[config.mk]
export PLATFORM = asap7
export DESIGN_NAME = genome_loader_flat
export DESIGN_NICKNAME = d
export VERILOG_FILES = /design/src/rtl/ga_pkg.sv /design/src/rtl/genome_loader_if.sv /design/src/rtl/settle_timer.sv /design/src/rtl/genome_loader.sv /design/src/flat_wrapper.sv
export SDC_FILE = /design/constraint.sdc
export NUM_CORES = 1
export LEC_CHECK = 0
export ABC_AREA = 1
export CAP_MARGIN = 0
export CORE_ASPECT_RATIO = 0.6
export CORE_UTILIZATION = 50
export CORNER = TC
export CTS_BUF_LIST = BUFx16f_ASAP7_75t_R
export CTS_CLUSTER_DIAMETER = 5
export DETAILED_ROUTE_END_ITERATION = 16
export DONT_BUFFER_PORTS = 1
export GPL_TIMING_DRIVEN = 0
export PLACE_DENSITY = 0.68
export SYNTH_ARGS = -nofsm -noshare
export SYNTH_HDL_FRONTEND = slang
export SYNTH_HIERARCHICAL = 1
export SYNTH_MINIMUM_KEEP_SIZE = 0
export SYNTH_SLANG_ARGS = --single-unit
[constraint.sdc]
# times in ps, capacitances in fF
create_clock -name clk -period 430 [get_ports clk]
set_clock_uncertainty 10 [all_clocks]
set_input_delay 43 -clock clk [delete_from_list [all_inputs] [get_ports clk]]
set_output_delay 43 -clock clk [all_outputs]
set_load 2 [all_outputs]
[src/rtl/ga_pkg.sv]
// ---------------------------------------------------------------------------
// ga_pkg
// Shared definitions for the genome loading path and cell array checks.
//   loader_state_t  : genome_loader FSM states.
//   words_per_array : number of S2 port words needed to fill a DIMX x DIMY
//                     cell array (4 config bits per cell).
// ---------------------------------------------------------------------------
package ga_pkg;

    typedef enum logic [2:0] {
        LS_IDLE,
        LS_FETCH,
        LS_WRITE,
        LS_CLEAR,
        LS_SETTLE,
        LS_DONE
    } loader_state_t;

    function automatic int words_per_array(input int dimx, input int dimy, input int port_width);
        return (dimx * dimy * 4) / port_width;
    endfunction

endpackage

[src/rtl/genome_loader_if.sv]
// ---------------------------------------------------------------------------
// genome_loader_if
// Bundles the genome word stream (host side) and the S2 write port
// (cell_array side) driven by genome_loader.
//   in_valid/in_ready/in_data : word stream into the loader.
//   s2_write/s2_address/s2_writedata : write port towards cell_array S2.
// Modports:
//   master : the loader (consumes the stream, drives S2).
//   slave  : the environment (produces the stream, observes S2).
// ---------------------------------------------------------------------------
interface genome_loader_if #(
    parameter int PORT_WIDTH       = 32,
    parameter int S2_ADDRESS_WIDTH = 9
) ();

    logic                        in_valid;
    logic                        in_ready;
    logic [PORT_WIDTH-1:0]       in_data;
    logic                        s2_write;
    logic [S2_ADDRESS_WIDTH-1:0] s2_address;
    logic [PORT_WIDTH-1:0]       s2_writedata;

    modport master (
        input  in_valid,
        input  in_data,
        output in_ready,
        output s2_write,
        output s2_address,
        output s2_writedata
    );

    modport slave (
        output in_valid,
        output in_data,
        input  in_ready,
        input  s2_write,
        input  s2_address,
        input  s2_writedata
    );

endinterface

[src/rtl/settle_timer.sv]
// ---------------------------------------------------------------------------
// settle_timer
// Loadable down-counter with a zero flag. Decrementing stops at zero.
// Ports:
//   clk, rst     : clock, synchronous active-high reset (count -> 0).
//   load_i       : load load_val_i into the counter (wins over dec_i).
//   load_val_i   : value to load.
//   dec_i        : decrement by one when non-zero.
//   zero_o       : counter currently holds zero.
// ---------------------------------------------------------------------------
module settle_timer #(
    parameter int WIDTH = 4
) (
    input  logic             clk,
    input  logic             rst,
    input  logic             load_i,
    input  logic [WIDTH-1:0] load_val_i,
    input  logic             dec_i,
    output logic             zero_o
);

    logic [WIDTH-1:0] count_q, count_d;

    always_comb begin
        count_d = count_q;
        if (load_i) begin
            count_d = load_val_i;
        end else if (dec_i && (count_q != '0)) begin
            count_d = count_q - WIDTH'(1);
        end
    end

    always_ff @(posedge clk) begin
        if (rst) begin
            count_q <= '0;
        end else begin
            count_q <= count_d;
        end
    end

    assign zero_o = (count_q == '0);

endmodule

[src/rtl/genome_loader.sv]
// ---------------------------------------------------------------------------
// genome_loader
// Replays a stream of genome words into cell_array port S2, one write per
// address, each write followed by a clear cycle at the same address so the
// array's latched write_en bit is dropped. After the last word it waits
// SETTLE_CYCLES before raising done.
// Ports:
//   clk, rst      : clock, synchronous active-high reset.
//   start         : pulse, begins a load (only from IDLE or DONE).
//   abort         : pulse, ends the load cleanly (wins over start).
//   bus (master)  : in_valid/in_ready/in_data stream, s2_* write port.
//   busy          : loader in FETCH/WRITE/CLEAR/SETTLE.
//   done          : load finished and settled.
//   words_loaded  : completed write+clear pairs in current/last load.
// All outputs except in_ready are registered.
// ---------------------------------------------------------------------------
module genome_loader
    import ga_pkg::*;
#(
    parameter int DIMX             = 64,
    parameter int DIMY             = 64,
    parameter int PORT_WIDTH       = 32,
    parameter int S2_ADDRESS_WIDTH = 9,
    parameter int SETTLE_CYCLES    = 16
) (
    input  logic                      clk,
    input  logic                      rst,
    input  logic                      start,
    input  logic                      abort,
    genome_loader_if.master           bus,
    output logic                      busy,
    output logic                      done,
    output logic [S2_ADDRESS_WIDTH:0] words_loaded
);

    localparam int WORDS = words_per_array(DIMX, DIMY, PORT_WIDTH);
    localparam logic [S2_ADDRESS_WIDTH-1:0] LAST_ADDR = S2_ADDRESS_WIDTH'(WORDS - 1);

    // The timer is loaded with SETTLE_CYCLES-1 and DONE follows the SETTLE
    // cycle in which it reads zero, giving exactly SETTLE_CYCLES SETTLE cycles.
    localparam int SW = (SETTLE_CYCLES > 1) ? $clog2(SETTLE_CYCLES) : 1;
    localparam logic [SW-1:0] SETTLE_LOAD = (SETTLE_CYCLES > 1) ? SW'(SETTLE_CYCLES - 1) : '0;

    loader_state_t                 state_q, state_d;
    logic [S2_ADDRESS_WIDTH-1:0]   addr_q, addr_d;
    logic [PORT_WIDTH-1:0]         data_q, data_d;
    logic [S2_ADDRESS_WIDTH:0]     wl_q, wl_d;
    logic                          abort_q, abort_d;
    logic                          s2_write_q;
    logic                          busy_q;
    logic                          done_q;
    logic                          timer_load;
    logic                          timer_dec;
    logic                          settle_zero;

    settle_timer #(
        .WIDTH (SW)
    ) u_settle_timer (
        .clk        (clk),
        .rst        (rst),
        .load_i     (timer_load),
        .load_val_i (SETTLE_LOAD),
        .dec_i      (timer_dec),
        .zero_o     (settle_zero)
    );

    always_comb begin
        state_d    = state_q;
        addr_d     = addr_q;
        data_d     = data_q;
        wl_d       = wl_q;
        abort_d    = abort_q;
        timer_load = 1'b0;
        timer_dec  = 1'b0;

        case (state_q)
            LS_IDLE, LS_DONE: begin
                if (start && !abort) begin
                    addr_d  = '0;
                    wl_d    = '0;
                    abort_d = 1'b0;
                    state_d = LS_FETCH;
                end
            end
            LS_FETCH: begin
                if (abort) begin
                    state_d = LS_IDLE;
                end else if (bus.in_valid) begin
                    data_d  = bus.in_data;
                    state_d = LS_WRITE;
                end
            end
            LS_WRITE: begin
                // An abort here is remembered so the clear still happens.
                abort_d = abort;
                state_d = LS_CLEAR;
            end
            LS_CLEAR: begin
                wl_d    = wl_q + (S2_ADDRESS_WIDTH + 1)'(1);
                abort_d = 1'b0;
                if (abort || abort_q) begin
                    state_d = LS_IDLE;
                end else if (addr_q == LAST_ADDR) begin
                    if (SETTLE_CYCLES == 0) begin
                        state_d = LS_DONE;
                    end else begin
                        timer_load = 1'b1;
                        state_d    = LS_SETTLE;
                    end
                end else begin
                    addr_d  = addr_q + S2_ADDRESS_WIDTH'(1);
                    state_d = LS_FETCH;
                end
            end
            LS_SETTLE: begin
                if (abort) begin
                    state_d = LS_IDLE;
                end else if (settle_zero) begin
                    state_d = LS_DONE;
                end else begin
                    timer_dec = 1'b1;
                end
            end
            default: begin
                state_d = LS_IDLE;
            end
        endcase
    end

    always_ff @(posedge clk) begin
        if (rst) begin
            state_q    <= LS_IDLE;
            addr_q     <= '0;
            data_q     <= '0;
            wl_q       <= '0;
            abort_q    <= 1'b0;
            s2_write_q <= 1'b0;
            busy_q     <= 1'b0;
            done_q     <= 1'b0;
        end else begin
            state_q    <= state_d;
            addr_q     <= addr_d;
            data_q     <= data_d;
            wl_q       <= wl_d;
            abort_q    <= abort_d;
            // Status outputs are registered from the next state so they line
            // up with the state they describe.
            s2_write_q <= (state_d == LS_WRITE);
            busy_q     <= (state_d == LS_FETCH) || (state_d == LS_WRITE) ||
                          (state_d == LS_CLEAR) || (state_d == LS_SETTLE);
            done_q     <= (state_d == LS_DONE);
        end
    end

    assign bus.in_ready     = (state_q == LS_FETCH);
    assign bus.s2_write     = s2_write_q;
    assign bus.s2_address   = addr_q;
    assign bus.s2_writedata = data_q;
    assign busy             = busy_q;
    assign done             = done_q;
    assign words_loaded     = wl_q;

endmodule

[src/flat_wrapper.sv]
// flat-port wrapper written by rule: the top's interface ports become plain ports
module genome_loader_flat import ga_pkg::*;
#(
    parameter int DIMX             = 64,
    parameter int DIMY             = 64,
    parameter int PORT_WIDTH       = 32,
    parameter int S2_ADDRESS_WIDTH = 9,
    parameter int SETTLE_CYCLES    = 16
)
  (clk, rst, start, abort, busy, done, words_loaded, bus_in_valid, bus_in_data, bus_in_ready, bus_s2_write, bus_s2_address, bus_s2_writedata);
  genome_loader_if #(.PORT_WIDTH(PORT_WIDTH), .S2_ADDRESS_WIDTH(S2_ADDRESS_WIDTH)) bus_i ();
  input  logic clk;
  input  logic rst;
  input  logic start;
  input  logic abort;
  output logic busy;
  output logic done;
  output logic [S2_ADDRESS_WIDTH:0] words_loaded;
  input wire logic [$bits(bus_i.in_valid)-1:0] bus_in_valid;
  input wire logic [$bits(bus_i.in_data)-1:0] bus_in_data;
  output wire logic [$bits(bus_i.in_ready)-1:0] bus_in_ready;
  output wire logic [$bits(bus_i.s2_write)-1:0] bus_s2_write;
  output wire logic [$bits(bus_i.s2_address)-1:0] bus_s2_address;
  output wire logic [$bits(bus_i.s2_writedata)-1:0] bus_s2_writedata;
  assign bus_i.in_valid = bus_in_valid;
  assign bus_i.in_data = bus_in_data;
  assign bus_in_ready = bus_i.in_ready;
  assign bus_s2_write = bus_i.s2_write;
  assign bus_s2_address = bus_i.s2_address;
  assign bus_s2_writedata = bus_i.s2_writedata;
  genome_loader #(.DIMX(DIMX), .DIMY(DIMY), .PORT_WIDTH(PORT_WIDTH), .S2_ADDRESS_WIDTH(S2_ADDRESS_WIDTH), .SETTLE_CYCLES(SETTLE_CYCLES)) u_core (.clk(clk), .rst(rst), .start(start), .abort(abort), .bus(bus_i), .busy(busy), .done(done), .words_loaded(words_loaded));
endmodule
* Yosys cells after proc, flatten, opt, wreduce, memory -nomap -nowiden *
Index checks and enable logic that the tools add are counted.

word-level totals
  bits in registers = 62
  bits in latches = 0
  memory bits (writable) = 0
  memory bits (read-only) = 0
  input bits = 37
  output and inout bits = 55
  memories kept = 0

operators by class
  add/subtract/negate cells = 3
  multiply operators = 0
  divide/modulo/power cells = 0
  magnitude comparators = 0
  eq/ne operators = 14
  shift-type cells = 0
  multiplexer cells = 24
  bitwise operators = 1
  reductions and logical operators = 18

operator list
  operator                                             number
  2-to-1 mux 9 bit                                     3
  2-to-1 mux 3 bit                                     7
  one-hot mux 10 bit (2 select lines)                  1
  one-hot mux 9 bit (2 select lines)                   1
  one-hot mux 3 bit (5 select lines)                   1
  equality test 3 x 2 -> 1 bit, second input constant  4
  equality test 3 bit, second input constant           4
  adder 10 x 1 -> 10 bit, second input constant        1
  2-to-1 mux 10 bit                                    1
  adder 9 x 1 -> 9 bit, second input constant          1
  equality test 9 bit, second input constant           1
  2-to-1 mux 4 bit                                     2
  2-to-1 mux 1 bit                                     7
  equality test 3 x 1 -> 1 bit, second input constant  2
  zero test 4 bit                                      1
  logical OR 1 bit                                     4
  != test 2 bit, second input constant                 2
  AND reduction 2 bit                                  2
  AND reduction 4 bit                                  1
  nonzero test 2 bit                                   2
  nonzero test 4 bit                                   1
  subtractor 4 x 1 -> 4 bit, second input constant     1
  zero test 3 bit                                      1
  one-hot mux 1 bit (3 select lines)                   1
  other kinds (7)                                      8

* Longest topological paths before layout *
Gate-level depths: netlist of the first run.

  depth after elaboration = 8
  depth in mapped cells = 10
  mapped depth without buffers = 9

* By module *
Netlist of the first run, hierarchy kept.

by module, submodules not included
  module         instances  cells an instance  area an instance (um^2)  seq. area each (um^2)
  genome_loader  1          333                41.320                   16.913
  settle_timer   1          36                 4.564                    1.166

* Worst setup path after synthesis of the first run *
OpenSTA, ideal clock, no wires.

  kind = flip-flop to flip-flop
  from = register u_core.state_q[1]
  to = register u_core.addr_q[1], in the netlist u_core/bus.s2_address[1]
  library setup time = 20.4 ps
  arrival = 265.8 ps
  required time = 399.6 ps
  slack = 133.8 ps
  stages on the path, launching flop included = 9
  buffers on the path = 0
  clock period less this slack = 296.2 ps
  cell sequence = DFFHQNx1 AND2x4 NAND2x1 AOI21x1 INVx4 NAND2x2 NAND2x2 XOR2x1 NOR2x2

on the way
  longest elaborated chain between the ends = 4
  elaborated cells on any way between the ends = 10

ends and longest elaborated chain
  what                                                                           RTL line              text
  start: declaration                                                             genome_loader.sv:44   loader_state_t state_q, state_d;
  start signal: assignment                                                       genome_loader.sv:141  state_q <= state_d;
  equality test 3 bit / zero test 3 bit (equally long branches)                  genome_loader.sv:76   case (state_q)
  OR reduction 2 bit                                                             genome_loader.sv:76
  != test 2 x 1 -> 1 bit (no line) / nonzero test 2 bit (equally long branches)  n/a
  AND reduction 4 bit (no line)                                                  n/a
  end signal: assignment                                                         genome_loader.sv:142  addr_q <= addr_d;
  end: declaration                                                               genome_loader.sv:45   logic [S2_ADDRESS_WIDTH-1:0] addr_q, addr_d;

Several ways; a longest one is shown, not always the timed one.
A chain may end at the register's enable or synchronous reset.

* Worst setup path in the final report of the first run *
Same ends and word-level chain as after synthesis.

==> out/metrics.cfg, run 1 <==
[pwr]
power_uw=452
power_frac_seq_pct=39.7
pwr-share-clk_pct=53.3
powerDensity_nw_per_um2=8430
power.internal_uw=353
switchingPower_uw=98.3
irDropWorstVdd_mv=2.83
p_leak_nw=54.0
combPwrFrac_pct=7.0
sw_frac_of_total_pct=21.8

[min_path]
min-delay-start=rst
hold_path_class=input port to flop

[timing]
holdWs_ps=2.23
maxSlewViolCount=0
tightestPinTransition_ps=79.8
fin_crit_sh_pct=74.5
finalHoldViolCount=0
relSlewSlack_pct=75.1
setup_ws_ps=110
setup_viol_count_final=0
fmax_mhz=3120
grt_setup_unrepaired=false
fin_tns_setup_ps=0
min_period_ps=320

[floorplanning]
die_area_sq_um=135
ioPinCount=92
initial_core_util_pct=51.1
die_height_um=9.42
fp.coreArea_sq_um=89.8
rows=27
die_x_um=14.4

[cells_and_area]
design_area_sq_um=53.6
diodes=0
nNetsFinal=454
utilization_pct=59.7
drive_gt1_share_pct=41.1
fin_cells=475
syn2layout_area_growth_pct=16.7

[global_route]
grt_pass1_wl_um=1410
overflow=0
track_usage_pct=8.25
grt_pass1_vias=2916
grt_max_degree=11

[clocking]
cts_buffers=9
cts_resized=0
post-cts-setup-buffers=0
clk_pin_slew_worst_paths_ps=10
ctsHtreeMaxLevel=3
cts_tree=done
cts_sinks=62
clk_latency_ps=46
cts_buffer_depth=2
ctsRootBufferMaster=BUFx16f

[drt]
drc=0
detail-route-antenna-nets=0
wire_per_inst_um=1.83
drt-vias-per-instance=6.40
vias=3040
drtIter0Drc=53
drt_wl_total_um=871
firstDrtPassIters=3

[setup_path]
critPathKind=flop to flop
start_kind=flop
timing.rr.start=u_core/state_q[1]$_SDFF_PP0_
crit_path_end_kind=flop
critPathLaunch=u_core/state_q[1]$_SDFF_PP0_
arrival_ps=342
critical_path_required_ps=452
crit_fanout=10

[placement]
place_hpwl_um=655
io_buffers=0
placed_area_sq_um=47.6
routabilityCongestion=0.528
dp.cells=426
dp_slack_ps=107

[logic_synthesis]
ys_ff_latch=62
syn_area_sq_um=45.9
synthCells=369
ys_warn_count=34
synth.avg_cell_area_sq_um=0.124
synth.distinct_cells=30
seq_area_frac_synth_pct=39.4

[run_status]
status=completed

[job]
drv_cap=0

state kept, by name, indices dropped and copies added (netlist names):
register	cells
u_core/u_settle_timer/count_q	4
u_core/bus.s2_write	1
u_core/busy	1
u_core/done	1
u_core/abort_q	1
u_core/state_q	3
u_core/words_loaded	10
u_core/bus.s2_address	9
u_core/bus.s2_writedata	32
what timing repair did:
item	in CTS	in global routing
hold buffers	34	0
endpoints found under the setup margin	0	0
endpoints found under the hold margin	33	0
final cells by class:
type,count,area [sq um]
fillers,486,36.2
well taps,54,1.57
plain buffers,14,1.28
clock inverters,5,0.292
inverters,81,3.70
clock buffers,10,3.21
multi-input cells,211,22.8
tie cells,4,0.175
flip-flops and latches,62,18.1
repair buffers,34,2.48
critical path: stages, from the launching register on:
cell	delay, ps
DFFHQNx1	82
AND2x4	34
NAND2x1	9
AOI21x1	39
INVx4	24
NAND2x2	39
NAND2x2	21
XOR2x1	31
NOR2x2	12
power by group through the flow:
stage          clock network [mW]  logic [mW]  registers, mW
3_5_place_dp                    0      0.0264          0.183
6_report                    0.241      0.0316          0.179
5_1_grt                     0.249      0.0332          0.179
4_1_cts                     0.243      0.0317          0.179
3_3_place_gp                    0      0.0262          0.183
2_1_floorplan                   0      0.0236          0.183
synth_stat cells:
| library cell | instances | area [sq um] |
|---|---|---|
| BUFx3 | 3 | 0.262 |
| NOR3x1 | 4 | 0.642 |
| NAND2x1 | 19 | 1.66 |
| XNOR2x1 | 1 | 0.175 |
| INVx2 | 2 | 0.117 |
| OR3x1 | 2 | 0.175 |
| AND3x4 | 1 | 0.204 |
| NOR2x1 | 23 | 2.01 |
| AOI211x1 | 2 | 0.350 |
| INVx1 | 76 | 3.32 |
| OAI21x1 | 10 | 1.17 |
| TIEHIx1 | 1 | 0.0437 |
| BUFx6f | 3 | 0.437 |
| XOR2x2 | 1 | 0.160 |
| OA21x2 | 74 | 7.55 |
| NAND3x2 | 1 | 0.292 |
| OR2x2 | 3 | 0.262 |
| DFFHQNx1 | 62 | 18.1 |
| NAND2x2 | 4 | 0.583 |
| NAND3x1 | 11 | 1.76 |
| AND2x2 | 14 | 1.22 |
| NOR2x2 | 5 | 0.729 |
| AOI21x1 | 12 | 1.40 |
| AOI221x1 | 1 | 0.204 |
| AND2x4 | 2 | 0.292 |
| INVx4 | 3 | 0.262 |
| AO21x1 | 11 | 0.962 |
| BUFx2 | 8 | 0.583 |
| XOR2x1 | 1 | 0.175 |
| AND3x1 | 9 | 0.787 |
logic make-up (layout without fill, tap and decap cells):
group	after synthesis	in the layout	share of synthesized area, %
compound gates	110	110	25.4
xor+xnor	3	3	1.11
buf+inv	95	144	10.9
flops	62	62	39.4
other cells	1	4	0.0953
simple gates	98	98	23.2
cell usage in the layout (no fill, tap or decap), types with 11 or more instances in the layout:
cell	netlist	final
NOR2x1	23	23
INVx1	76	76
BUFx2	8	42
AND2x2	14	14
OA21x2	74	74
AO21x1	11	11
AOI21x1	12	12
NAND3x1	11	11
DFFHQNx1	62	62
NAND2x1	19	19
metal layers:
metal | track usage, % | up-vias | wire, um
M7 | 0 | - | 0
M6 | 0 | 0 | 0
M5 | 3.26 | 0 | 57
M4 | 4.59 | 62 | 97
M3 | 13.3 | 167 | 334
M2 | 19.6 | 1568 | 381
M1 | - | 1243 | -
worst paths after layout:
kind	to	slack, ps	depth (start not counted)
max	u_core/bus.s2_address[1]$_SDFFE_PP0P_	110	8
min	u_core/u_settle_timer/count_q[0]$_SDFFE_PP0P_	2	3
max reg2reg	u_core/bus.s2_address[1]$_SDFFE_PP0P_	110	8
min reg2reg	u_core/abort_q$_SDFFE_PP0P_	57	2
(Power assumes the default switching activity.)
==> inputs of run 2 (changes only) <==
--- a/config.mk
+++ b/config.mk
@@ -15,7 +15,7 @@
 export DETAILED_ROUTE_END_ITERATION = 16
 export DONT_BUFFER_PORTS = 1
 export GPL_TIMING_DRIVEN = 0
-export PLACE_DENSITY = 0.68
+export PLACE_DENSITY = 0.7
 export SYNTH_ARGS = -nofsm -noshare
 export SYNTH_HDL_FRONTEND = slang
 export SYNTH_HIERARCHICAL = 1
==> constraint.sdc (replaced) <==
# times in ps, capacitances in fF
create_clock -name clk -period 280 [get_ports clk]
set_clock_uncertainty 10 [all_clocks]
set_input_delay 28 -clock clk [delete_from_list [all_inputs] [get_ports clk]]
set_output_delay 28 -clock clk [all_outputs]
set_load 2 [all_outputs]
==> out/metrics.cfg, run 2 (synthesis results as in run 1) <==
[pwr]
irDropWorstVdd_mv=4.82
powerDensity_nw_per_um2=11800
p_leak_nw=59.9

[placement]
io_buffers=0
placed_area_sq_um=47.7
dp.cells=426
place_hpwl_um=662
routabilityCongestion=0.523

[clocking]
ctsHtreeMaxLevel=3
cts_buffer_depth=2
cts_tree=done
cts_buffers=9
cts_sinks=62
clk_pin_slew_worst_paths_ps=10
clk_latency_ps=48
ctsRootBufferMaster=BUFx16f

[cells_and_area]
final_cell_mix=INVx1 (75), BUFx2 (74), OA21x2 (74)
syn2layout_area_growth_pct=25.8
fin_cells=525
nNetsFinal=504
multi_input_area_sq_um=23.1
largest_register_ffs=32
design_area_sq_um=57.7
layout_commonest_cell=INVx1
regArea_sq_um=18.1
drive_gt1_share_pct=48.8
fillCellCount=466
diodes=0

[drt]
vias=3354
drt_wl_total_um=961
detail-route-antenna-nets=0
firstDrtPassIters=4
drtIter0Drc=74
drc=0
wire_per_inst_um=1.83
drt-vias-per-instance=6.39

[setup_path]
crit_path_end_kind=flop
crit_fanout=7
critical_path_required_ps=305
arrival_ps=299
start_kind=flop
critPathKind=flop to flop
rrSetupSlack_ps=6

[floorplanning]
die_height_um=9.42
die_x_um=14.4
rows=27
ioPinCount=92
die_area_sq_um=135
fp.coreArea_sq_um=89.8
initial_core_util_pct=51.1

[min_path]
hold_path_class=input port to flop

[global_route]
grt_pass1_wl_um=1500
track_usage_pct=8.88
grt_pass1_vias=3179
overflow=0
grt_max_degree=11

[timing]
min_period_ps=274
finalHoldViolCount=0
setup_viol_count_final=0
fmax_mhz=3650
grt_setup_unrepaired=true
fin_crit_sh_pct=97.9
tightestPinTransition_ps=64.7
maxSlewViolCount=0
relSlewSlack_pct=79.8

[job]
drv_cap=0

[run_status]
status=completed

run 2: path summary, 6_finish.rpt:
| path | startpoint | endpoint | cells after the start |
|---|---|---|---|
| worst max-delay path | u_core/state_q[0]$_SDFF_PP0_ | u_core/bus.s2_address[3]$_SDFFE_PP0P_ | 9 |
| worst min-delay path | rst | u_core/u_settle_timer/count_q[2]$_SDFFE_PP0P_ | 3 |
| worst max register to register | u_core/state_q[0]$_SDFF_PP0_ | u_core/bus.s2_address[3]$_SDFFE_PP0P_ | 9 |
| worst min register to register | u_core/abort_q$_SDFFE_PP0P_ | u_core/abort_q$_SDFFE_PP0P_ | 2 |
run 2: timing repair:
item,CTS,global route
pin swaps,3,1
gates resized for setup,4,4
endpoints found under the setup margin,45,39
setup buffers,11,7
endpoints found under the hold margin,35,0
gates cloned,0,0
hold buffers,66,0
run 2: layer usage:
metal / share of wire (%) / wire [um] / global-route usage [%] / up-vias
M1: - / - / - / 1343
M2: 40 / 385 / 19.4 / 1742
M3: 42 / 399 / 15.6 / 203
M4: 12 / 112 / 4.99 / 66
M5: 6.6 / 63 / 3.68 / 0
M6: 0 / 0 / 0 / 0
M7: 0 / 0 / 0 / -
run 2: worst max-delay path, cell delays in order (launching register included):
cell,delay (ps)
DFFHQNx1,66
BUFx3,26
AND2x4,20
NAND2x2,8
AOI21x1,22
INVx4,16
NAND2x2,26
BUFx6f,26
AO21x1,20
AND2x4,18
run 2: final cells by class:
class / instances / area share, %
multi-input combinational: 211 / 40.1
timing repair buffer: 84 / 11.2
sequential: 62 / 31.4
clock inverter: 6 / 0.657
inverter: 81 / 6.49
buffer: 14 / 2.22
tie: 4 / 0.303
tap: 54 / 2.73
clock buffer: 9 / 5.00
run 2: per-stage QoR:
step	hold WS, ps	setup WS, ps	total power [mW]	util [%]	setup TNS, ps
4_1_cts	0.0377	-1.09	0.685	63.5	-1.09
2_1_floorplan	12.7	-0.535	0.318	-	-0.535
6_report	0.561	5.79	0.682	64.3	0
5_1_grt	2.05	-0.571	0.696	64.3	-0.571
3_5_place_dp	13.4	-23.8	0.322	53.1	-431
3_3_place_gp	13.3	-21.2	0.322	53.1	-374
run 2: power by group:
part           switching, mW  internal, mW  total (mW)
combinational         0.0311        0.0296      0.0607
clock                  0.121         0.226       0.346
sequential           0.00205         0.273       0.275
==> inputs of run 3 (changes only) <==
--- a/config.mk
+++ b/config.mk
@@ -16,6 +16,7 @@
 export DONT_BUFFER_PORTS = 1
 export GPL_TIMING_DRIVEN = 0
 export PLACE_DENSITY = 0.7
+export SETUP_SLACK_MARGIN = 15.0
 export SYNTH_ARGS = -nofsm -noshare
 export SYNTH_HDL_FRONTEND = slang
 export SYNTH_HIERARCHICAL = 1
==> out/metrics.cfg, run 3 (synthesis results as in run 1) <==
[placement]
dp.cells=426
routabilityCongestion=0.519
place_hpwl_um=662
io_buffers=0
dp_slack_ps=-23.0

[drt]
wl_m2_um=383
route.m4.wl_um=106
vias=3395
wire_per_inst_um=1.78
drc=0
firstDrtPassIters=4
dr_wl_m3_um=415
drtIter0Drc=64
drt-vias-per-instance=6.31
highest_layer=M5
drt_wl_total_um=960
detail-route-antenna-nets=0

[pwr]
powerDensity_nw_per_um2=11900
irDropWorstVdd_mv=5.25
p_leak_nw=63.9

[clocking]
cts_buffer_depth=2
clk_pin_slew_worst_paths_ps=10
cts_tree=done
ctsHtreeMaxLevel=3
cts_sinks=62
cts_buffers=9
ctsRootBufferMaster=BUFx16f
clk_latency_ps=47

[setup_path]
cp_cell_sequence=BUFx3, AND2x4, NAND2x2, AOI21x1, INVx4, NAND2x2, NAND2x2, XOR2x1, NOR2x2
crit_fanout=5
rr_endpoint=u_core/bus.s2_address[1]$_SDFFE_PP0P_
crit_top_cell=NAND2x2
rr_worst_depth=9
crit_end=u_core/bus.s2_address[1]$_SDFFE_PP0P_
critical_path_required_ps=304
critPathLaunch=u_core/state_q[1]$_SDFF_PP0_
crit_path_end_kind=flop
arrival_ps=291
critPathKind=flop to flop
rrSetupSlack_ps=12
timing.rr.start=u_core/state_q[1]$_SDFF_PP0_
crit_buf_inv=2
critPathTopFamily=simple AND/OR/NAND/NOR gates
path_depth=9
slowest_stage=DFFHQNx2
start_kind=flop
slowest_delay_ps=65

[floorplanning]
die_height_um=9.42
initial_core_util_pct=51.1
ioPinCount=92
die_x_um=14.4
fp.coreArea_sq_um=89.8
die_area_sq_um=135
rows=27

[timing]
tightestPinTransition_ps=72.7
fmax_mhz=3740
maxSlewViolCount=0
finalHoldViolCount=0
min_period_ps=268
relSlewSlack_pct=77.3
fin_tns_setup_ps=0
fin_crit_sh_pct=95.6
setup_viol_count_final=0
setup_ws_ps=12.3
grt_setup_unrepaired=true

[cells_and_area]
diodes=0
fin_cells=538
largest_register_ffs=32
nNetsFinal=517
utilization_pct=66.4
drive_gt1_share_pct=51.0
syn2layout_area_growth_pct=29.9
final_cell_mix=BUFx2 (75), OA21x2 (74), INVx1 (72)
layout_commonest_cell=BUFx2

[run_status]
status=completed

[global_route]
track_usage_pct=9.15
grt_pass1_wl_um=1570
overflow=0
grt_pass1_vias=3377
grt_max_degree=11

[job]
drv_cap=0

[min_path]
hold_path_depth=2
hold_path_class=input port to flop

-- run 3: changes by cell type in the layout (fill, tap and decap cells not counted), moves of 2 or more --
cell,delta
BUFx3,+6
BUFx6f,+3
INVx1,-3
BUFx4f,+2
NAND2x2,+2
-- run 3: cell type report --
class | instances | area [sq um]
Buffer | 14 | 1.62
Tap cell | 54 | 1.57
Fill cell | 483 | 30.2
Clock buffer | 10 | 3.21
Multi-Input combinational cell | 212 | 23.4
Timing Repair Buffer | 96 | 7.38
Inverter | 81 | 3.85
Clock inverter | 5 | 0.306
Sequential cell | 62 | 18.1
Tie cell | 4 | 0.175
-- run 3: routing by layer --
layer | vias to the layer above | GRT usage (%)
M3 | 182 | 16.5
M4 | 57 | 5.40
M5 | 0 | 3.42
M1 | 1371 | -
M6 | 0 | 0
M7 | - | 0
M2 | 1785 | 19.6
-- run 3: metrics by stage --
stage                     instance area [sq um]  power [mW]  hold slack (ps)
final                                      59.6       0.709             3.03
after global routing                       59.6       0.724             2.59
after CTS                                  58.0       0.710            -35.8
after detailed placement                   47.8       0.322             13.5
after global placement                     47.8       0.322             13.3
after floorplan                            46.2       0.318             12.7
-- run 3: timing repair --
action,CTS,global route
gates cloned,1,0
pin swaps,8,8
endpoints found under the hold margin,35,2
hold buffers,67,3
setup buffers,16,10
setup endpoints to repair,51,47
resized for setup,7,21
-- run 3: worst min-delay path by stage --
stage                                                                to  slack, ps  from
after CTS                 u_core/u_settle_timer/count_q[2]$_SDFFE_PP0P_        -36   rst
final                                       u_core/abort_q$_SDFFE_PP0P_          3   rst
after floorplan           u_core/u_settle_timer/count_q[2]$_SDFFE_PP0P_         13   rst
after global routing              u_core/bus.s2_address[7]$_SDFFE_PP0P_          3   rst
after global placement    u_core/u_settle_timer/count_q[2]$_SDFFE_PP0P_         13   rst
after detailed placement  u_core/u_settle_timer/count_q[2]$_SDFFE_PP0P_         13   rst
-- run 3: report_power, final --
part / internal [mW] / switching [mW]
clock: 0.249 / 0.121
sequential: 0.273 / 0.00183
combinational: 0.0314 / 0.0324
